Note: the PDK is modified. The flow below ran on ASAP7 with modified .lib files, in which the cells' delays, pin capacitances and power were randomly rescaled. The results are therefore not those of the original ASAP7. The other PDK files (.lef, .gds, wire RC) are unchanged.

--- src/rtl/bcd_display_pkg.sv ---
// Shared constants for the 4-digit BCD display multiplexer.
//   - Seven-segment patterns, active high, bit 6 = a ... bit 0 = g.
//   - Digit index values used by the scan counter.
//   - Helper that flags a nibble outside the BCD range.
package bcd_display_pkg;

    localparam logic [6:0] SEG_0     = 7'b1111110;
    localparam logic [6:0] SEG_1     = 7'b0110000;
    localparam logic [6:0] SEG_2     = 7'b1101101;
    localparam logic [6:0] SEG_3     = 7'b1111001;
    localparam logic [6:0] SEG_4     = 7'b0110011;
    localparam logic [6:0] SEG_5     = 7'b1011011;
    localparam logic [6:0] SEG_6     = 7'b1011111;
    localparam logic [6:0] SEG_7     = 7'b1110000;
    localparam logic [6:0] SEG_8     = 7'b1111111;
    localparam logic [6:0] SEG_9     = 7'b1111011;
    localparam logic [6:0] SEG_DASH  = 7'b0000001;
    localparam logic [6:0] SEG_BLANK = 7'b0000000;

    localparam logic [1:0] DIG_UNITS     = 2'd0;
    localparam logic [1:0] DIG_TENS      = 2'd1;
    localparam logic [1:0] DIG_HUNDREDS  = 2'd2;
    localparam logic [1:0] DIG_THOUSANDS = 2'd3;

    // All digit enables released (active-low anodes).
    localparam logic [3:0] AN_OFF = 4'b1111;

    function automatic logic nib_bad(input logic [3:0] nib);
        return nib > 4'd9;
    endfunction

endpackage

--- src/rtl/bcd_display_mux_4_bcd_to_7seg.sv ---
// bcd_to_7seg: combinational nibble to seven-segment decoder.
//   nib_i [3:0] : digit value
//   seg_o [6:0] : active-high segments (a..g); values 10..15 give a dash
module bcd_to_7seg
    import bcd_display_pkg::*;
(
    input  logic [3:0] nib_i,
    output logic [6:0] seg_o
);

    always_comb begin
        seg_o = SEG_DASH;
        case (nib_i)
            4'd0:    seg_o = SEG_0;
            4'd1:    seg_o = SEG_1;
            4'd2:    seg_o = SEG_2;
            4'd3:    seg_o = SEG_3;
            4'd4:    seg_o = SEG_4;
            4'd5:    seg_o = SEG_5;
            4'd6:    seg_o = SEG_6;
            4'd7:    seg_o = SEG_7;
            4'd8:    seg_o = SEG_8;
            4'd9:    seg_o = SEG_9;
            default: seg_o = SEG_DASH;
        endcase
    end

endmodule

--- src/rtl/bcd_display_mux_4.sv ---
// bcd_display_mux_4: time-multiplexed driver for a 4-digit seven-segment
// display showing a 3-digit BCD adder sum plus its carry as thousands "1".
//   clk     : clock, rising edge
//   rst_n   : asynchronous active-low reset
//   load    : capture strobe for bcd_in / cout_in
//   bcd_in  : {hundreds, tens, units}, one BCD nibble each
//   cout_in : carry-out, displayed as thousands digit 1 (or 0)
//   seg     : active-high segments, seg[6]=a ... seg[0]=g (registered)
//   an      : active-low digit enables, an[0]=units ... an[3]=thousands (registered)
//   err     : last captured value had a nibble above 9 (registered)
// A prescaler divides clk into ticks of REFRESH_DIV cycles; each tick
// registers one digit slot and advances the scan units->tens->hundreds->thousands.
module bcd_display_mux_4
    import bcd_display_pkg::*;
#(
    parameter int REFRESH_DIV = 50000,
    parameter bit BLANK_LZ    = 1'b1
) (
    input  logic        clk,
    input  logic        rst_n,
    input  logic        load,
    input  logic [11:0] bcd_in,
    input  logic        cout_in,
    output logic [6:0]  seg,
    output logic [3:0]  an,
    output logic        err
);

    localparam int PW = (REFRESH_DIV > 1) ? $clog2(REFRESH_DIV) : 1;
    localparam logic [PW-1:0] PRESC_LAST = PW'(REFRESH_DIV - 1);

    logic [11:0]   hold_q, hold_d;
    logic          cout_q, cout_d;
    logic          err_q, err_d;
    logic [PW-1:0] presc_q, presc_d;
    logic [1:0]    idx_q, idx_d;
    logic [6:0]    seg_q, seg_d;
    logic [3:0]    an_q, an_d;

    logic          tick;
    logic [3:0]    cur_nib;
    logic [6:0]    dec_seg;
    logic          blank_th, blank_hu, blank_te;
    logic          cur_blank;

    assign tick = (presc_q == PRESC_LAST);

    // Leading-zero blanking cascades down from thousands; a non-BCD
    // nibble compares unequal to zero and so stops the cascade.
    assign blank_th = BLANK_LZ && !cout_q;
    assign blank_hu = blank_th && (hold_q[11:8] == 4'd0);
    assign blank_te = blank_hu && (hold_q[7:4] == 4'd0);

    always_comb begin
        cur_nib   = hold_q[3:0];
        cur_blank = 1'b0;
        case (idx_q)
            DIG_UNITS: begin
                cur_nib   = hold_q[3:0];
                cur_blank = 1'b0;
            end
            DIG_TENS: begin
                cur_nib   = hold_q[7:4];
                cur_blank = blank_te;
            end
            DIG_HUNDREDS: begin
                cur_nib   = hold_q[11:8];
                cur_blank = blank_hu;
            end
            DIG_THOUSANDS: begin
                cur_nib   = {3'b000, cout_q};
                cur_blank = blank_th;
            end
            default: begin
                cur_nib   = hold_q[3:0];
                cur_blank = 1'b0;
            end
        endcase
    end

    bcd_to_7seg u_dec (
        .nib_i (cur_nib),
        .seg_o (dec_seg)
    );

    // The slot is computed from the pre-load hold value, so a load on a
    // tick cycle only becomes visible from the following tick.
    always_comb begin
        hold_d  = hold_q;
        cout_d  = cout_q;
        err_d   = err_q;
        presc_d = presc_q + PW'(1);
        idx_d   = idx_q;
        seg_d   = seg_q;
        an_d    = an_q;
        if (load) begin
            hold_d = bcd_in;
            cout_d = cout_in;
            err_d  = nib_bad(bcd_in[3:0]) | nib_bad(bcd_in[7:4]) | nib_bad(bcd_in[11:8]);
        end
        if (tick) begin
            presc_d = '0;
            idx_d   = idx_q + 2'd1;
            if (cur_blank) begin
                seg_d = SEG_BLANK;
                an_d  = AN_OFF;
            end else begin
                seg_d = dec_seg;
                an_d  = ~(4'b0001 << idx_q);
            end
        end
    end

    always_ff @(posedge clk or negedge rst_n) begin
        if (!rst_n) begin
            hold_q  <= '0;
            cout_q  <= 1'b0;
            err_q   <= 1'b0;
            presc_q <= '0;
            idx_q   <= DIG_UNITS;
            seg_q   <= SEG_BLANK;
            an_q    <= AN_OFF;
        end else begin
            hold_q  <= hold_d;
            cout_q  <= cout_d;
            err_q   <= err_d;
            presc_q <= presc_d;
            idx_q   <= idx_d;
            seg_q   <= seg_d;
            an_q    <= an_d;
        end
    end

    assign seg = seg_q;
    assign an  = an_q;
    assign err = err_q;

endmodule

--- config.mk ---
export PLATFORM = asap7
export DESIGN_NAME = bcd_display_mux_4
export DESIGN_NICKNAME = d
export VERILOG_FILES = /design/src/rtl/bcd_display_pkg.sv /design/src/rtl/bcd_display_mux_4_bcd_to_7seg.sv /design/src/rtl/bcd_display_mux_4.sv
export SDC_FILE = /design/constraint.sdc
export NUM_CORES = 1
export LEC_CHECK = 0
export ABC_AREA = 1
export BC_NLDM_LIB_FILES = /design/modified/asap7sc7p5t_AO_RVT_FF_nldm_211120.lib /design/modified/asap7sc7p5t_INVBUF_RVT_FF_nldm_220122.lib /design/modified/asap7sc7p5t_OA_RVT_FF_nldm_211120.lib /design/modified/asap7sc7p5t_SIMPLE_RVT_FF_nldm_211120.lib /design/modified/asap7sc7p5t_SEQ_RVT_FF_nldm_220123.lib
export BUFFER_PORTS_ARGS = -buffer_cell BUFx2_ASAP7_75t_R
export CAP_MARGIN = 10
export CORE_ASPECT_RATIO = 1.2
export CORE_MARGIN = 1
export CORE_UTILIZATION = 34
export CORNER = BC
export DETAILED_ROUTE_END_ITERATION = 8
export PLACE_DENSITY = 0.63
export SLEW_MARGIN = 20
export SYNTH_ARGS = -nofsm -noshare
export SYNTH_HDL_FRONTEND = slang
export SYNTH_HIERARCHICAL = 1
export SYNTH_MINIMUM_KEEP_SIZE = 0
export SYNTH_SLANG_ARGS = --single-unit
export TNS_END_PERCENT = 20
--- constraint.sdc ---
# times in ps, capacitances in fF
create_clock -name clk -period 370 [get_ports clk]
set_input_delay 0 -clock clk [delete_from_list [all_inputs] [get_ports clk]]
set_output_delay 0 -clock clk [all_outputs]
set_load 2 [all_outputs]
--- asap7_excerpts/config.mk ---
# Excerpt of asap7/config.mk
# The design's config.mk overrides what is set with ?=.
export DONT_USE_CELLS          = *x1p*_ASAP7* *xp*_ASAP7*
export DONT_USE_CELLS          += SDF* ICG*
export IO_PLACER_H             ?= M4
export IO_PLACER_V             ?= M5
export PLACE_DENSITY ?= 0.60
export MIN_ROUTING_LAYER       ?= M2
export MIN_CLK_ROUTING_LAYER   ?= M4
export MAX_ROUTING_LAYER       ?= M7
--- asap7_excerpts/tech.lef ---
# Excerpt of asap7/lef/asap7_tech_1x_201209.lef
LAYER M2
  TYPE ROUTING ;
  DIRECTION HORIZONTAL ;
  WIDTH 0.018 ;
  PITCH 0.045 0.036 ;
END M2
LAYER M3
  TYPE ROUTING ;
  DIRECTION VERTICAL ;
  PITCH 0.036 ;
  WIDTH 0.018 ;
END M3
LAYER M4
  TYPE ROUTING ;
  DIRECTION HORIZONTAL ;
  PITCH 0.048 ;
  WIDTH 0.024 ;
END M4
LAYER M5
  TYPE ROUTING ;
  DIRECTION VERTICAL ;
  PITCH 0.048 ;
  WIDTH 0.024 ;
END M5
LAYER M6
  TYPE ROUTING ;
  DIRECTION HORIZONTAL ;
  PITCH 0.064 ;
  WIDTH 0.032 ;
END M6
LAYER M7
  TYPE ROUTING ;
  DIRECTION VERTICAL ;
  PITCH 0.064 ;
  WIDTH 0.032 ;
  TYPE ROUTING ;
  DIRECTION VERTICAL ;
END M7
# Excerpt of asap7/lef/asap7sc7p5t_28_R_1x_220121a.lef
SITE asap7sc7p5t
  CLASS CORE ;
  SIZE 0.054 BY 0.270 ;
END asap7sc7p5t
--- asap7_excerpts/setRC.tcl ---
# Excerpt of asap7/setRC.tcl
# Resistance in kohm and capacitance in fF, per um of wire. Final timing uses extracted values instead.
set_layer_rc -layer M2 -resistance 4.62311E-02 -capacitance 1.84542E-01
set_layer_rc -layer M3 -resistance 3.63251E-02 -capacitance 1.53955E-01
set_layer_rc -layer M4 -resistance 2.03083E-02 -capacitance 1.89434E-01
set_layer_rc -layer M5 -resistance 1.93005E-02 -capacitance 1.71593E-01
set_layer_rc -layer M6 -resistance 1.18619E-02 -capacitance 1.76146E-01
set_layer_rc -layer M7 -resistance 1.25311E-02 -capacitance 1.47030E-01
set_wire_rc -signal -resistance 3.23151E-02 -capacitance 1.73323E-01
set_wire_rc -clock -resistance 5.13971E-02 -capacitance 1.44549E-01
--- asap7_excerpts/modified/cells.lib ---
/* modified .lib (not the original values) */
/* Excerpt of the modified library that the flow read. It holds, for a selection of cell families,
   the type with the most instances after synthesis of run 1. It also covers part of the worst setup
   path after layout of run 1. Some of that path's arcs have their delay table, with only the index
   points near the path's slews and loads. Where several tables fit an arc's edges, the slowest sets
   its delay; tables that set no delay on this path are left out. Further tables are examples, with
   their first few index points only. All files have the units and conditions of the first. Other
   cells, attributes and tables are omitted. */
/* /design/modified/asap7sc7p5t_AO_RVT_FF_nldm_211120.lib (modified) */
library (asap7sc7p5t_AO_RVT_FF_nldm_211120) {
  delay_model : table_lookup;
  capacitive_load_unit (1,ff);
  leakage_power_unit : "1pW";
  time_unit : "1ps";
  voltage_unit : "1V";
  nom_voltage : 0.77;
  lu_table_template (delay_template_7x7_x1) {
    variable_1 : input_net_transition;
    variable_2 : total_output_net_capacitance;
  }
  cell (AO21x1_ASAP7_75t_R) {
    area : 0.08748;
    leakage_power () {
      value : 42.6479;
    }
    pin (Y) {
      direction : output;
      function : "(A1 * A2) + (B)";
      timing () {
        related_pin : "B";
        timing_sense : positive_unate;
        timing_type : combinational;
        when : "(!A1 * A2)";
        cell_fall (delay_template_7x7_x1) {
          index_1 ("10, 20");
          index_2 ("1.44, 2.88");
          values ( \
            "16.4569, 19.8599", \
            "18.3561, 21.7797" \
          );
        }
      }
    }
    pin (A1) {
      direction : input;
      capacitance : 0.564207;
    }
    pin (A2) {
      direction : input;
      capacitance : 0.577097;
    }
    pin (B) {
      direction : input;
      capacitance : 0.577361;
    }
  }
}
/* /design/modified/asap7sc7p5t_INVBUF_RVT_FF_nldm_220122.lib (modified) */
library (asap7sc7p5t_INVBUF_RVT_FF_nldm_211120) {
  lu_table_template (delay_template_7x7_x1) {
    variable_1 : input_net_transition;
    variable_2 : total_output_net_capacitance;
  }
  cell (BUFx6f_ASAP7_75t_R) {
    area : 0.1458;
    leakage_power () {
      value : 153.949;
    }
    pin (Y) {
      direction : output;
      function : "A";
      timing () {
        related_pin : "A";
        timing_sense : positive_unate;
        timing_type : combinational;
        cell_rise (delay_template_7x7_x1) {
          index_1 ("5, 10");
          index_2 ("2.88, 5.76");
          values ( \
            "9.83805, 11.3329", \
            "11.2246, 12.7119" \
          );
        }
      }
    }
    pin (A) {
      direction : input;
      capacitance : 0.893217;
    }
  }
  cell (INVx1_ASAP7_75t_R) {
    area : 0.04374;
    leakage_power () {
      value : 26.7453;
    }
    pin (Y) {
      direction : output;
      function : "!A";
    }
    pin (A) {
      direction : input;
      capacitance : 0.451253;
    }
  }
  cell (INVx4_ASAP7_75t_R) {
    area : 0.08748;
    pin (Y) {
      direction : output;
      function : "!A";
      timing () {
        related_pin : "A";
        timing_sense : negative_unate;
        timing_type : combinational;
        cell_fall (delay_template_7x7_x1) {
          index_1 ("10, 20, 40, 80");
          index_2 ("2.88, 5.76, 11.52");
          values ( \
            "8.9637, 12.3724, 17.8388", \
            "11.2656, 15.7121, 22.5622", \
            "14.0959, 20.1028, 29.2445", \
            "17.4396, 25.3667, 37.4651" \
          );
        }
      }
    }
    pin (A) {
      direction : input;
      capacitance : 1.71158;
    }
  }
}
/* /design/modified/asap7sc7p5t_OA_RVT_FF_nldm_211120.lib (modified) */
library (asap7sc7p5t_OA_RVT_FF_nldm_211120) {
  lu_table_template (delay_template_7x7_x1) {
    variable_1 : input_net_transition;
    variable_2 : total_output_net_capacitance;
  }
  cell (OAI21x1_ASAP7_75t_R) {
    area : 0.11664;
    leakage_power () {
      value : 62.2707;
    }
    pin (Y) {
      direction : output;
      function : "(!A1 * !A2) + (!B)";
      timing () {
        related_pin : "A2";
        timing_sense : negative_unate;
        timing_type : combinational;
        cell_rise (delay_template_7x7_x1) {
          index_1 ("10, 20");
          index_2 ("0.72, 1.44");
          values ( \
            "9.06085, 11.0225", \
            "10.941, 13.1817" \
          );
        }
      }
    }
    pin (A1) {
      direction : input;
      capacitance : 1.15247;
    }
    pin (A2) {
      direction : input;
      capacitance : 1.0034;
    }
    pin (B) {
      direction : input;
      capacitance : 1.28237;
    }
  }
}
/* /design/modified/asap7sc7p5t_SIMPLE_RVT_FF_nldm_211120.lib (modified) */
library (asap7sc7p5t_SIMPLE_RVT_FF_nldm_250407) {
  lu_table_template (delay_template_7x7) {
    variable_1 : input_net_transition;
    variable_2 : total_output_net_capacitance;
  }
  power_lut_template (power_template_7x7) {
    variable_1 : input_transition_time;
    variable_2 : total_output_net_capacitance;
  }
  cell (NAND2x1_ASAP7_75t_R) {
    area : 0.08748;
    cell_leakage_power : 39.4323;
    leakage_power () {
      value : 39.4323;
    }
    pin (Y) {
      direction : output;
      function : "(!A) + (!B)";
      internal_power () {
        related_pin : "B";
        rise_power (power_template_7x7) {
          index_1 ("5, 10, 20");
          index_2 ("0.72, 1.44");
          values ( \
            "0.300431, 0.328468", \
            "0.274011, 0.298336", \
            "0.26467, 0.279222" \
          );
        }
      }
    }
    pin (A) {
      direction : input;
      capacitance : 0.776866;
    }
    pin (B) {
      direction : input;
      capacitance : 0.777996;
    }
  }
  cell (NAND3x1_ASAP7_75t_R) {
    area : 0.16038;
    pin (Y) {
      direction : output;
      function : "(!A) + (!B) + (!C)";
      timing () {
        related_pin : "B";
        timing_sense : negative_unate;
        timing_type : combinational;
        cell_fall (delay_template_7x7) {
          index_1 ("5, 10, 20");
          index_2 ("0.72, 1.44");
          values ( \
            "6.46489, 7.92245", \
            "7.39257, 9.00735", \
            "8.5827, 10.4548" \
          );
        }
      }
    }
    pin (A) {
      direction : input;
      capacitance : 1.02289;
    }
    pin (B) {
      direction : input;
      capacitance : 0.995011;
    }
    pin (C) {
      direction : input;
      capacitance : 0.960055;
    }
  }
  cell (NOR2x1_ASAP7_75t_R) {
    area : 0.08748;
    cell_leakage_power : 21.1015;
    leakage_power () {
      value : 21.1015;
    }
    pin (Y) {
      direction : output;
      function : "(!A * !B)";
      internal_power () {
        related_pin : "B";
        rise_power (power_template_7x7) {
          index_1 ("5, 10, 20");
          index_2 ("0.72, 1.44");
          values ( \
            "0.75761, 0.775119", \
            "0.738144, 0.752664", \
            "0.734704, 0.742071" \
          );
        }
      }
    }
    pin (A) {
      direction : input;
      capacitance : 1.04586;
    }
    pin (B) {
      direction : input;
      capacitance : 1.06002;
    }
  }
  cell (NOR2x2_ASAP7_75t_R) {
    area : 0.1458;
    pin (Y) {
      direction : output;
      function : "(!A * !B)";
      timing () {
        related_pin : "B";
        timing_sense : negative_unate;
        timing_type : combinational;
        cell_rise (delay_template_7x7) {
          index_1 ("20, 40");
          index_2 ("2.88, 5.76");
          values ( \
            "13.9642, 19.1864", \
            "17.6863, 24.5224" \
          );
        }
      }
    }
    pin (A) {
      direction : input;
      capacitance : 2.02398;
    }
    pin (B) {
      direction : input;
      capacitance : 2.13752;
    }
  }
  cell (OR2x2_ASAP7_75t_R) {
    area : 0.08748;
    cell_leakage_power : 77.9633;
    leakage_power () {
      value : 77.9633;
    }
    pin (Y) {
      direction : output;
      function : "(A) + (B)";
      timing () {
        related_pin : "A";
        timing_sense : positive_unate;
        timing_type : combinational;
        cell_rise (delay_template_7x7) {
          index_1 ("5, 10, 20");
          index_2 ("1.44, 2.88");
          values ( \
            "19.5687, 22.7954", \
            "21.7068, 24.9252", \
            "25.7367, 28.955" \
          );
        }
      }
    }
    pin (A) {
      direction : input;
      capacitance : 0.476519;
    }
    pin (B) {
      direction : input;
      capacitance : 0.474795;
    }
  }
  cell (TIEHIx1_ASAP7_75t_R) {
    area : 0.04374;
    cell_leakage_power : 0.441071;
    leakage_power () {
      value : 0.441071;
    }
    pin (H) {
      direction : output;
      function : "1";
    }
  }
  cell (XNOR2x2_ASAP7_75t_R) {
    area : 0.16038;
    cell_leakage_power : 111.143;
    leakage_power () {
      value : 111.143;
    }
    pin (Y) {
      direction : output;
      function : "(A * B) + (!A * !B)";
      timing () {
        related_pin : "A";
        timing_sense : non_unate;
        timing_type : combinational;
        cell_rise (delay_template_7x7) {
          index_1 ("5, 10, 20");
          index_2 ("1.44, 2.88, 5.76");
          values ( \
            "32.1397, 35.6542, 41.9639", \
            "33.9306, 37.4534, 43.7568", \
            "37.065, 40.5833, 46.903" \
          );
        }
      }
    }
    pin (A) {
      direction : input;
      capacitance : 0.725101;
    }
    pin (B) {
      direction : input;
      capacitance : 0.679608;
    }
  }
}
/* /design/modified/asap7sc7p5t_SEQ_RVT_FF_nldm_220123.lib (modified) */
library (asap7sc7p5t_SEQ_RVT_FF_nldm_220123) {
  lu_table_template (delay_template_7x7) {
    variable_1 : input_net_transition;
    variable_2 : total_output_net_capacitance;
  }
  power_lut_template (passive_power_template_7x1) {
    variable_1 : input_transition_time;
  }
  cell (DFFASRHQNx1_ASAP7_75t_R) {
    area : 0.37908;
    leakage_power () {
      value : 93.4288;
    }
    pin (QN) {
      direction : output;
      function : "IQN";
      timing () {
        related_pin : "CLK";
        timing_sense : non_unate;
        timing_type : rising_edge;
        cell_rise (delay_template_7x7) {
          index_1 ("5, 10, 20");
          index_2 ("1.44, 2.88, 5.76");
          values ( \
            "38.0473, 43.5271, 52.6244", \
            "39.4809, 44.9634, 54.0588", \
            "42.0266, 47.5086, 56.6069" \
          );
        }
      }
    }
    pin (CLK) {
      direction : input;
      capacitance : 0.372332;
      internal_power () {
        when : "(!D * !RESETN * !SETN * !QN)";
        rise_power (passive_power_template_7x1) {
          index_1 ("5, 10");
          values ( \
            "0.377985, 0.372516" \
          );
        }
      }
    }
    pin (D) {
      direction : input;
      capacitance : 0.461337;
    }
    pin (RESETN) {
      direction : input;
      capacitance : 0.594153;
    }
    pin (SETN) {
      direction : input;
      capacitance : 0.8617;
    }
    ff (IQN,IQNN) {
      clear : "!SETN";
      clocked_on : "CLK";
      next_state : "!D";
      preset : "!RESETN";
    }
  }
}
The following results are with the modified .lib, not the original.
== Use of the excerpt's cells after synthesis of run 1 ==
Instances and area
  DFFASRHQNx1: count 43, total area 16.300 sq um
  NAND2x1: count 36, total area 3.149 sq um
  INVx1: count 36, total area 1.575 sq um
  NOR2x1: count 33, total area 2.887 sq um
  OAI21x1: count 23, total area 2.683 sq um
  AO21x1: count 22, total area 1.925 sq um
  NAND3x1: count 20, total area 3.208 sq um
  NOR2x2: count 10, total area 1.458 sq um
  BUFx6f: count 4, total area 0.583 sq um
  XNOR2x2: count 3, total area 0.481 sq um
  INVx4: count 2, total area 0.175 sq um
  OR2x2: count 2, total area 0.175 sq um
  TIEHIx1: count 1, total area 0.044 sq um
  other types (17): count 52, total area 6.561 sq um
  all cells: count 287, total area 41.203 sq um

== Cell delays on the worst setup path of the routed design of run 1 ==
Extracted parasitics: loads include the wires, and delays are computed at the effective capacitance, not at the whole load.
Start of the path
  path type: register to register
  launch clock arrival: 34.2 ps
Arcs
  DFFASRHQNx1: arc CLK->QN, edges rise->rise, input wire delay 0.0 ps, slew at the input 13.5 ps, load 3.95 fF, cell delay 49.0 ps
  INVx2: arc A->Y, edges rise->fall, input wire delay 0.5 ps, slew at the input 32.7 ps, load 3.30 fF, cell delay 19.5 ps
  NAND2x1: arc B->Y, edges fall->rise, input wire delay 0.2 ps, slew at the input 24.8 ps, load 1.92 fF, cell delay 15.4 ps
  INVx1: arc A->Y, edges rise->fall, input wire delay 0.1 ps, slew at the input 22.9 ps, load 3.75 fF, cell delay 26.9 ps
  AO221x1: arc B2->Y, edges fall->fall, input wire delay 0.4 ps, slew at the input 37.3 ps, load 7.45 fF, cell delay 41.4 ps
  NOR2x2: arc B->Y, edges fall->rise, input wire delay 0.5 ps, slew at the input 38.9 ps, load 3.91 fF, cell delay 19.8 ps
  INVx4: arc A->Y, edges rise->fall, input wire delay 0.2 ps, slew at the input 26.3 ps, load 2.79 fF, cell delay 11.9 ps
  AO21x1: arc B->Y, edges fall->fall, input wire delay 0.2 ps, slew at the input 14.6 ps, load 1.74 fF, cell delay 18.0 ps
  NAND2x2: arc B->Y, edges fall->rise, input wire delay 0.2 ps, slew at the input 11.2 ps, load 1.08 fF, cell delay 7.6 ps
  NAND3x1: arc B->Y, edges rise->fall, input wire delay 0.1 ps, slew at the input 9.5 ps, load 1.14 fF, cell delay 8.2 ps
  OAI21x1: arc A2->Y, edges fall->rise, input wire delay 0.1 ps, slew at the input 16.0 ps, load 0.53 fF, cell delay 9.6 ps
End of the path
  data arrival time: 264.0 ps
  required time: 391.6 ps
  slack: 127.6 ps

The following results are with the modified .lib, not the original.
==> results of run 1 <==
path summary, 6_finish.rpt:
| kind | end | slack (ps) | depth (start not counted) |
|---|---|---|---|
| setup / recovery | seg[6]$_DFFE_PN0P_ | 128 | 10 |
| hold / removal | cout_q$_DFFE_PN0P_ | 4 | 5 |
| setup reg to reg | seg[6]$_DFFE_PN0P_ | 128 | 10 |
| hold reg to reg | presc_q[0]$_DFF_PN0_ | 35 | 0 |
| max in group asynchronous | presc_q[15]$_DFF_PN0_ | 324 | 6 |
| min in group asynchronous | an[2]$_DFFE_PN1P_ | 10 | 6 |
placed cells by master, fill, tap and decap left out:
master       synthesis  layout
AO21x1              22      22
AO221x1              4       4
AOI211x1             1       1
AOI21x1              8       8
BUFx2                4      74
BUFx4                0       5
BUFx4f               1       2
DFFASRHQNx1         43      43
INVx1               36      36
INVx2                6       6
INVx3                2       2
INVx4                2       2
NAND2x1             36      36
NAND2x2              9       9
NAND3x1             20      20
NAND3x2              1       1
NOR2x1              33      33
NOR2x2              10      10
NOR3x1               3       3
NOR3x2               1       1
OA21x2               4       4
OAI21x1             23      23
OR2x2                2       2
OR3x1                1       1
TIEHIx1              1      43
XNOR2x2              3       3
XOR2x1               1       1
XOR2x2               3       3
stage by stage:
step	utilization, %	cell area [µm²]	hold slack (ps)
after floorplan	-	43.04	-24.24
after global placement	38.88	46.15	11.38
after detailed placement	38.88	46.15	11.36
after CTS	42.40	50.32	2.887
after global routing	42.40	50.32	2.288
final	42.40	50.32	4.102
worst reg2reg max path: stages, from the launching register on:
cell and delay [ps]:
DFFASRHQNx1 49, INVx2 20, NAND2x1 16, INVx1 27, AO221x1 42, NOR2x2 20, INVx4 12, AO21x1 18
NAND2x2 8, NAND3x1 8, OAI21x1 10
flip-flops by register name, indices dropped and copies added (netlist names):
signal   count
cout_q       1
idx_q        2
an           4
presc_q     16
seg          7
err          1
hold_q      12
cell type report:
type                            instances  area share [%]
Timing Repair Buffer                   73           10.58
Clock buffer                            8           1.623
Tap cell                               88           5.100
Inverter                               46           4.462
Sequential cell                        43           32.40
Tie cell                               43           3.738
Multi-Input combinational cell        185           42.10
power breakdown:
| group | internal [mW] | switching [mW] | total [mW] |
|---|---|---|---|
| clock | 0.0459 | 0.0447 | 0.0906 |
| sequential | 0.134 | 0.00498 | 0.139 |
| combinational | 0.0268 | 0.0282 | 0.0550 |
what timing repair did:
action,4_1_cts,5_1_grt
gates resized for setup,0,0
setup buffers,0,0
endpoints found under the hold margin,57,0
hold buffers,46,0
cells by family after synthesis:
family | after synthesis
xor gates and xnor gates | 7
DFF | 43
buffers and inverters | 58
and+or+nand+nor | 116
other | 1
AOI/OAI and AO/OA | 62
per-layer routing:
layer / vias up / routed length (µm)
M7: - / 0
M6: 0 / 0
M5: 0 / 18
M4: 13 / 33
M3: 74 / 315
M2: 1401 / 261
M1: 1071 / -
==> run summary, run 1 <==
gr ovfl total -> 0
TritonCTS buffer count -> 5
complex-gate fraction of the synthesized area -> 16.28%
Worst Path Arrival -> 264 ps
share of cells above drive strength 1 -> 31.16%
M4 global-route usage -> 1.438%
Gate Count Post-Synth -> 287
RR Startpoint -> idx_q[0]$_DFFE_PN0P_
synthesis-to-layout area growth -> 22.12%
TNS Setup -> 0 ps
count of pins over their slew limit -> 0
VDD IR max -> 1999 µV
clock buffer depth -> 2
Synth Cell Area -> 41.20 µm²
Final Net Count -> 413
top post-synthesis cells by area -> DFFASRHQNx1 40%, NAND3x1 7.8%, NAND2x1 7.6%
final non-filler cell total -> 486
row count -> 44
n_diodes -> 0
setup ws final -> 127.6 ps
final wirelength -> 628 µm
Critical Path End Type -> register
crit path cell chain -> INVx2 > NAND2x1 > INVx1 > AO221x1 > NOR2x2 > INVx4 > AO21x1 > NAND2x2 > NAND3x1 > OAI21x1
DRC -> 0
commonest register cell after synthesis -> DFFASRHQNx1
Setup crit start -> idx_q[0]$_DFFE_PN0P_
Pwr Total -> 0.2849 mW
outcome -> finished clean
worst skew pair latency -> 35 ps
worst path bufs/invs -> 3
area of the die -> 169.4 µm²
DR WL/cell -> 1.292 µm
Die X -> 12.05 µm
Synth area leader -> DFFASRHQNx1
FF/Latch Area -> 16.30 µm²
Yosys top cell area share -> 39.56%
Global Route Usage Sum -> 5.030%
Adder-Cell Fraction of Synth Area -> 0%
Placed Instances -> 432
M2 Usage GRT -> 11.27%
worst-margin pin slew -> 90.33 ps
I/O Pins -> 28
top cells by count, synth -> 43 x DFFASRHQNx1, 36 x INVx1, 36 x NAND2x1
IO Port Bufs -> 27
Hold Violations, Final -> 0
Max-slew headroom -> 71.77%
Root Driver -> BUFx4
Mean Syn Cell Area -> 0.1436 µm²
max cap viols -> 0
Final Wtd Congestion -> 0.5202
Leakage Power -> 13.24 nW
count leader, synth -> DFFASRHQNx1
CP max stage delay -> 49 ps
power per cell area -> 5663 nW/µm²
dpl hpwl -> 467.9 µm
CTS tree -> built
Synth Register Bits -> 43
DR vias/cell -> 5.265
post-synthesis xor/xnor area fraction -> 2.760%
H-tree levels -> 2
global routing's busiest layer -> M2
Sink Count -> 43
iteration-0 DRC count of the detailed router -> 55
RSZ-0062 raised after global routing -> false
Yosys cell types -> 30
vias -> 2,559
Starting Density -> 34.72%
CORE AREA -> 118.7 µm²
CP Class -> reg -> reg
Post-DRT Antenna Nets -> 0
simple-gate portion of the synthesized area -> 32.38%
fmax -> 4126 MHz
Async S/R FF share, synth -> 100.0%
vias in the first global route -> 2,495
slowest CP cell -> DFFASRHQNx1
largest family of logic cells by synthesized area -> simple AND/OR/NAND/NOR gates
Critical Path Fanout Max -> 6
M3 Use GR -> 10.10%
startpoint types -> register
largest net degree at the start of global routing -> 40
Seq/Total Area, Yosys -> 39.56%
pre-CTS setup slack -> 130.2 ps
CP top delay family -> compound AO/OA/AOI/OAI gates
Final Cycle Share -> 65.51%
TritonRoute pass-1 iters -> 3
global-route wire length before repair -> 1132 µm
Clock Pin Slew Worst Setup and Hold Paths -> 13 ps
die height -> 14.06 µm
worst hold start -> cout_in
Filler cells -> 612
area taken by multi-input logic gates -> 21.18 µm²
worst-case clock skew -> 1.910 ps
minimum clock period -> 242.4 ps
HP Class -> in -> reg
synth warn -> 33
setup violators final -> 0
Data required, critical path -> 392 ps
Power figures use the tool's default switching activity.
==> run 2: changes to the inputs <==
--- a/config.mk
+++ b/config.mk
@@ -5,7 +5,7 @@
 export SDC_FILE = /design/constraint.sdc
 export NUM_CORES = 1
 export LEC_CHECK = 0
-export ABC_AREA = 1
+export ABC_AREA = 0
 export BC_NLDM_LIB_FILES = /design/modified/asap7sc7p5t_AO_RVT_FF_nldm_211120.lib /design/modified/asap7sc7p5t_INVBUF_RVT_FF_nldm_220122.lib /design/modified/asap7sc7p5t_OA_RVT_FF_nldm_211120.lib /design/modified/asap7sc7p5t_SIMPLE_RVT_FF_nldm_211120.lib /design/modified/asap7sc7p5t_SEQ_RVT_FF_nldm_220123.lib
 export BUFFER_PORTS_ARGS = -buffer_cell BUFx2_ASAP7_75t_R
 export CAP_MARGIN = 10
@@ -14,7 +14,7 @@
 export CORE_UTILIZATION = 34
 export CORNER = BC
 export DETAILED_ROUTE_END_ITERATION = 8
-export PLACE_DENSITY = 0.63
+export PLACE_DENSITY = 0.64
 export SLEW_MARGIN = 20
 export SYNTH_ARGS = -nofsm -noshare
 export SYNTH_HDL_FRONTEND = slang
==> constraint.sdc (replaced) <==
# times in ps, capacitances in fF
create_clock -name clk -period 250 [get_ports clk]
set_input_delay 0 -clock clk [delete_from_list [all_inputs] [get_ports clk]]
set_output_delay 0 -clock clk [all_outputs]
set_load 2 [all_outputs]
The following results are with the modified .lib, not the original.
==> run 2 against run 1 <==
  * Maximum frequency up 4.2%
  * Non-clock buffer count fell by 5
  * Highest routed layer unchanged
  * Setup slack worse by 110 ps
  * Area after synthesis is 17% lower
  * Largest power group unchanged
  * Flip-flop and latch count did not move
==> run summary, run 2 <==
outcome -> finished clean
DRC -> 0
complex-gate fraction of the synthesized area -> 20.88%
synth warn -> 33
Global Route Usage Sum -> 5.429%
Final Wtd Congestion -> 0.5428
Yosys top cell area share -> 47.45%
Power Internal -> 0.2938 mW
power per cell area -> 9325 nW/µm²
post-synthesis xor/xnor area fraction -> 4.754%
Sink Count -> 43
Clock Pin Slew Worst Setup and Hold Paths -> 14 ps
CP Class -> reg -> reg
Critical Path Fanout Max -> 6
CTS tree -> built
iteration-0 DRC count of the detailed router -> 28
Synth Register Bits -> 43
share of cells above drive strength 1 -> 41.14%
I/O Pins -> 28
Data required, critical path -> 280 ps
Async S/R FF share, synth -> 100.0%
row count -> 40
CORE AREA -> 98.56 µm²
vias -> 2,380
worst skew pair latency -> 35 ps
Synth Cell Area -> 34.35 µm²
Seq/Total Area, Yosys -> 47.45%
switching share of power -> 27.06%
max reg flops -> 16
final wirelength -> 597 µm
post-cts resize count -> 0
gr ovfl total -> 0
worst-margin pin slew -> 89.35 ps
die height -> 13.01 µm
worst-case clock skew -> 1.881 ps
DR WL/cell -> 1.446 µm
most common cell after layout, fill and taps aside -> BUFx2
Pwr Total -> 0.4029 mW
setup ws final -> 17.42 ps
vias in the first global route -> 2,185
minimum clock period -> 232.6 ps
Adder-Cell Fraction of Synth Area -> 0%
commonest cells after routing, fill and taps aside -> 57 x BUFx2, 43 x DFFASRHQNx1, 43 x TIEHIx1
Hold WS -> 2.353 ps
Synth area leader -> DFFASRHQNx1
Finished Cell Area -> 43.20 µm²
startpoint types -> register
Root Driver -> BUFx4
TritonCTS buffer count -> 5
TritonRoute pass-1 iters -> 4
count of pins over their slew limit -> 0
Leakage Power -> 12.57 nW
Filler cells -> 515
TNS Setup -> 0 ps
area of the die -> 145.4 µm²
HP Class -> in -> reg
Die X -> 11.18 µm
RSZ-0062 raised after global routing -> false
count leader, synth -> DFFASRHQNx1
DRT M2 WL -> 224 µm
VDD IR max -> 3127 µV
largest net degree at the start of global routing -> 40
pre-CTS setup slack -> 22.36 ps
simple-gate portion of the synthesized area -> 19.23%
Max-slew headroom -> 72.08%
Final Net Count -> 348
Hold Violations, Final -> 0
most flop-heavy register -> presc_q
Critical Path End Type -> register
synthesis-to-layout area growth -> 25.77%
commonest register cell after synthesis -> DFFASRHQNx1
largest family of logic cells by synthesized area -> compound AO/OA/AOI/OAI gates
Gate Count Post-Synth -> 227
n_diodes -> 0
Starting Density -> 34.85%
dpl hpwl -> 439.4 µm
Routed M4 length -> 48 µm
Seq pwr share -> 50.6%
Yosys cell types -> 34
Worst Path Arrival -> 263 ps
Net Sw Power -> 0.1090 mW
fmax -> 4300 MHz
clock buffer depth -> 2
global-route wire length before repair -> 1004 µm
DR vias/cell -> 5.763
Mean Syn Cell Area -> 0.1513 µm²
setup violators final -> 0
Final Cycle Share -> 93.03%
top post-synthesis cells by area -> DFFASRHQNx1 47%, AO21x1 5.9%, OA21x2 5.1%
M3 WL -> 306 µm
Post-DRT Antenna Nets -> 0
logic gate share of total power -> 18.1%
max cap viols -> 0
part of the power in the clock network -> 31.3%
IO Port Bufs -> 27
top cells by count, synth -> 43 x DFFASRHQNx1, 29 x INVx1, 23 x AO21x1
dpl cell area -> 40.24 µm²
H-tree levels -> 2
## run 2: cell types whose count changed after synthesis, sizes merged, moves of 10 or more
cell and change:
INV -15, OAI21 -16, AND2 +12, OA21 +13, OR4 +10, OR3 +10
NAND3 -21, NOR2 -35, NAND2 -33
## run 2: final timing paths
check	slack, ps	start	cells past startpoint	to
max	17	presc_q[2]$_DFF_PN0_	5	presc_q[15]$_DFF_PN0_
min	2	bcd_in[0]	4	hold_q[0]$_DFFE_PN0P_
max reg2reg	17	presc_q[2]$_DFF_PN0_	5	presc_q[15]$_DFF_PN0_
min reg2reg	41	presc_q[0]$_DFF_PN0_	1	presc_q[0]$_DFF_PN0_
max in group asynchronous	204	rst_n	6	seg[5]$_DFFE_PN0P_
min in group asynchronous	9	rst_n	6	an[2]$_DFFE_PN1P_
## run 2: layout make-up
cell class	instances	area (µm²)	area share [%]
Sequential cell	43	16.30	37.73
Multi-Input combinational cell	140	15.41	35.67
Inverter	31	1.385	3.206
Clock inverter	2	0.1458	0.3375
Timing Repair Buffer	68	5.118	11.85
Tie cell	43	1.881	4.354
Clock buffer	6	0.6269	1.451
Tap cell	80	2.333	5.400
## run 2: cell families after synthesis
group           count (synthesis)
buf+inv                        43
xor+xnor                       10
other cells                     1
flops                          43
simple gates                   68
compound gates                 62
## run 2: what timing repair did
| action | 4_1_cts | 5_1_grt |
|---|---|---|
| hold endpoints to repair | 57 | 0 |
| setup buffers | 0 | 0 |
| hold buffers | 30 | 0 |
## run 2: critical path, cell delays in order, from the launching register on
cell and delay (ps):
DFFASRHQNx1 45, OR4x1 55, BUFx3 22, OR4x2 51, OR3x1 32, AND3x1 21
## run 2: metrics by stage
stage | utilization, % | instances
CTS | 43.83 | 413
floorplan | - | 269
finish | 43.83 | 413
detailed placement | 40.83 | 375
global route | 43.83 | 413
global placement | 40.83 | 375
## run 2: layer usage
| layer | GRT usage, % | part of all wire [%] |
|---|---|---|
| M3 | 11.00 | 51 |
| M7 | 0 | 0 |
| M5 | 1.966 | 2.8 |
| M4 | 2.071 | 8.0 |
| M2 | 11.60 | 38 |
| M6 | 0 | 0 |
## run 2: power by group through the flow
stage	registers (mW)	clock network [mW]	logic, mW
after floorplan	0.207	0	0.0547
after global placement	0.208	0	0.0619
after detailed placement	0.208	0	0.0627
after CTS	0.204	0.129	0.0729
after global routing	0.204	0.136	0.0773
final	0.204	0.126	0.0730
==> run 3: changes to the inputs <==
--- a/config.mk
+++ b/config.mk
@@ -5,7 +5,7 @@
 export SDC_FILE = /design/constraint.sdc
 export NUM_CORES = 1
 export LEC_CHECK = 0
-export ABC_AREA = 0
+export ABC_AREA = 1
 export BC_NLDM_LIB_FILES = /design/modified/asap7sc7p5t_AO_RVT_FF_nldm_211120.lib /design/modified/asap7sc7p5t_INVBUF_RVT_FF_nldm_220122.lib /design/modified/asap7sc7p5t_OA_RVT_FF_nldm_211120.lib /design/modified/asap7sc7p5t_SIMPLE_RVT_FF_nldm_211120.lib /design/modified/asap7sc7p5t_SEQ_RVT_FF_nldm_220123.lib
 export BUFFER_PORTS_ARGS = -buffer_cell BUFx2_ASAP7_75t_R
 export CAP_MARGIN = 10
@@ -14,8 +14,8 @@
 export CORE_UTILIZATION = 34
 export CORNER = BC
 export DETAILED_ROUTE_END_ITERATION = 8
-export PLACE_DENSITY = 0.64
-export SLEW_MARGIN = 20
+export PLACE_DENSITY = 0.63
+export SLEW_MARGIN = 30
 export SYNTH_ARGS = -nofsm -noshare
 export SYNTH_HDL_FRONTEND = slang
 export SYNTH_HIERARCHICAL = 1
The following results are with the modified .lib, not the original.
==> run 3 against run 2 <==
  * Utilization shrank 1.4 points
  * Largest cell class is now multi-input combinational cells
  * Setup slack lost 7.0 ps
  * Sequential share of layout area shrank 5.4 points
  * Critical endpoint is now seg[6]$_DFFE_PN0P_
  * Largest power group unchanged
  * Flip-flop and latch count is the same
==> run summary, run 3 (synthesis gave the netlist of run 1 again) <==
outcome -> finished clean
TritonCTS buffer count -> 5
Data required, critical path -> 273 ps
gr ovfl total -> 0
postcts setup bufs -> 0
iteration-0 DRC count of the detailed router -> 52
CTS tree -> built
IO Port Bufs -> 27
Global Route Usage Sum -> 5.241%
Routed M4 length -> 39 µm
Critical Path End Type -> register
count of pins over their slew limit -> 0
TritonRoute pass-1 iters -> 4
Max-slew headroom -> 69.79%
Leakage Power -> 13.33 nW
cts hold-fix bufs -> 46
Starting Density -> 34.72%
crit path cell chain -> INVx2 > NAND2x1 > INVx1 > AO221x1 > NOR2x2 > INVx4 > AO21x1 > NAND2x2 > NAND3x1 > OAI21x1
row count -> 44
DR WL/cell -> 1.335 µm
global-route wire length before repair -> 1172 µm
dpl cell area -> 46.23 µm²
dpl hpwl -> 468.3 µm
RSZ-0062 raised after global routing -> false
Clock Pin Slew Worst Setup and Hold Paths -> 13 ps
worst skew pair latency -> 35 ps
Final Cycle Share -> 95.84%
area of the die -> 169.4 µm²
Hold Violations, Final -> 0
post-cts resize count -> 0
Root Driver -> BUFx4
max cap viols -> 0
share of cells above drive strength 1 -> 31.33%
I/O Pins -> 28
synthesis-to-layout area growth -> 22.33%
clock buffer depth -> 2
Post-DRT Antenna Nets -> 0
commonest cells after routing, fill and taps aside -> 74 x BUFx2, 43 x DFFASRHQNx1, 43 x TIEHIx1
slowest CP cell -> DFFASRHQNx1
H-tree levels -> 2
worst-case clock skew -> 1.887 ps
CP top delay family -> compound AO/OA/AOI/OAI gates
setup violators final -> 0
DR vias/cell -> 5.376
CORE AREA -> 118.7 µm²
startpoint types -> register
CP max stage delay -> 49 ps
largest net degree at the start of global routing -> 40
vias in the first global route -> 2,632
n_diodes -> 0
Worst Path Arrival -> 262 ps
VDD IR max -> 2771 µV
TNS Setup -> 0 ps
die height -> 14.06 µm
Final Net Count -> 414
minimum clock period -> 239.6 ps
DRC -> 0
Sink Count -> 43
worst-margin pin slew -> 96.66 ps
final wirelength -> 650 µm
max reg flops -> 16
DRT M2 WL -> 262 µm
Critical Path Fanout Max -> 6
Final Wtd Congestion -> 0.5195
most flop-heavy register -> presc_q
HP Class -> in -> reg
Finished Cell Area -> 50.40 µm²
M3 WL -> 324 µm
Die X -> 12.05 µm
fmax -> 4174 MHz
power per cell area -> 8401 nW/µm²
vias -> 2,618
CP Class -> reg -> reg
worst path bufs/invs -> 3
most common cell after layout, fill and taps aside -> BUFx2
-- run 3: stage by stage --
stage	utilization, %	hold slack [ps]	power (mW)	instances	worst slack, ps
global route	42.47	2.918	0.4414	487	1.985
floorplan	-	-24.24	0.2646	329	33.02
finish	42.47	3.763	0.4234	487	10.41
global placement	38.96	11.34	0.2751	433	16.11
CTS	42.47	2.191	0.4272	487	10.25
detailed placement	38.96	11.41	0.2757	433	11.73
-- run 3: worst reg2reg max path, delay by kind of cell, from the launching register on --
family	cells	stage delay, ps
AO/OA/AOI/OAI	3	69
buffers and inverters	3	59
flip-flops	1	49
AND/OR/NAND/NOR	4	52
-- run 3: path summary, 6_finish.rpt --
| kind | start | slack, ps | endpoint | cells after the start |
|---|---|---|---|---|
| worst max-delay path | idx_q[0]$_DFFE_PN0P_ | 10 | seg[6]$_DFFE_PN0P_ | 10 |
| worst min-delay path | bcd_in[0] | 4 | hold_q[0]$_DFFE_PN0P_ | 5 |
| worst max register to register | idx_q[0]$_DFFE_PN0P_ | 10 | seg[6]$_DFFE_PN0P_ | 10 |
| worst min register to register | presc_q[0]$_DFF_PN0_ | 34 | presc_q[0]$_DFF_PN0_ | 0 |
| max in group asynchronous | rst_n | 201 | presc_q[6]$_DFF_PN0_ | 6 |
| min in group asynchronous | rst_n | 8 | an[1]$_DFFE_PN1P_ | 6 |
-- run 3: power breakdown --
group | leakage (nW) | total [mW] | internal (mW) | switching [mW]
sequential | 2.26 | 0.206 | 0.199 | 0.00750
clock | 0.353 | 0.135 | 0.0680 | 0.0675
combinational | 10.7 | 0.0817 | 0.0396 | 0.0420
-- run 3: final cells by class --
cell class              count  area (µm²)
well taps                  88       2.566
flip-flops and latches     43       16.30
inverters                  46       2.245
multi-input cells         185       21.18
tie cells                  43       1.881
clock buffers               8      0.8165
repair buffers             74       5.409
fillers                   629       68.28
-- run 3: per-layer routing --
metal | part of all wire (%) | track usage [%] | up-vias
M3 | 50 | 10.32 | 96
M2 | 40 | 11.93 | 1431
M1 | - | - | 1073
M7 | 0 | 0 | -
M6 | 0 | 0 | 0
M4 | 6.0 | 1.229 | 18
M5 | 3.5 | 2.105 | 0
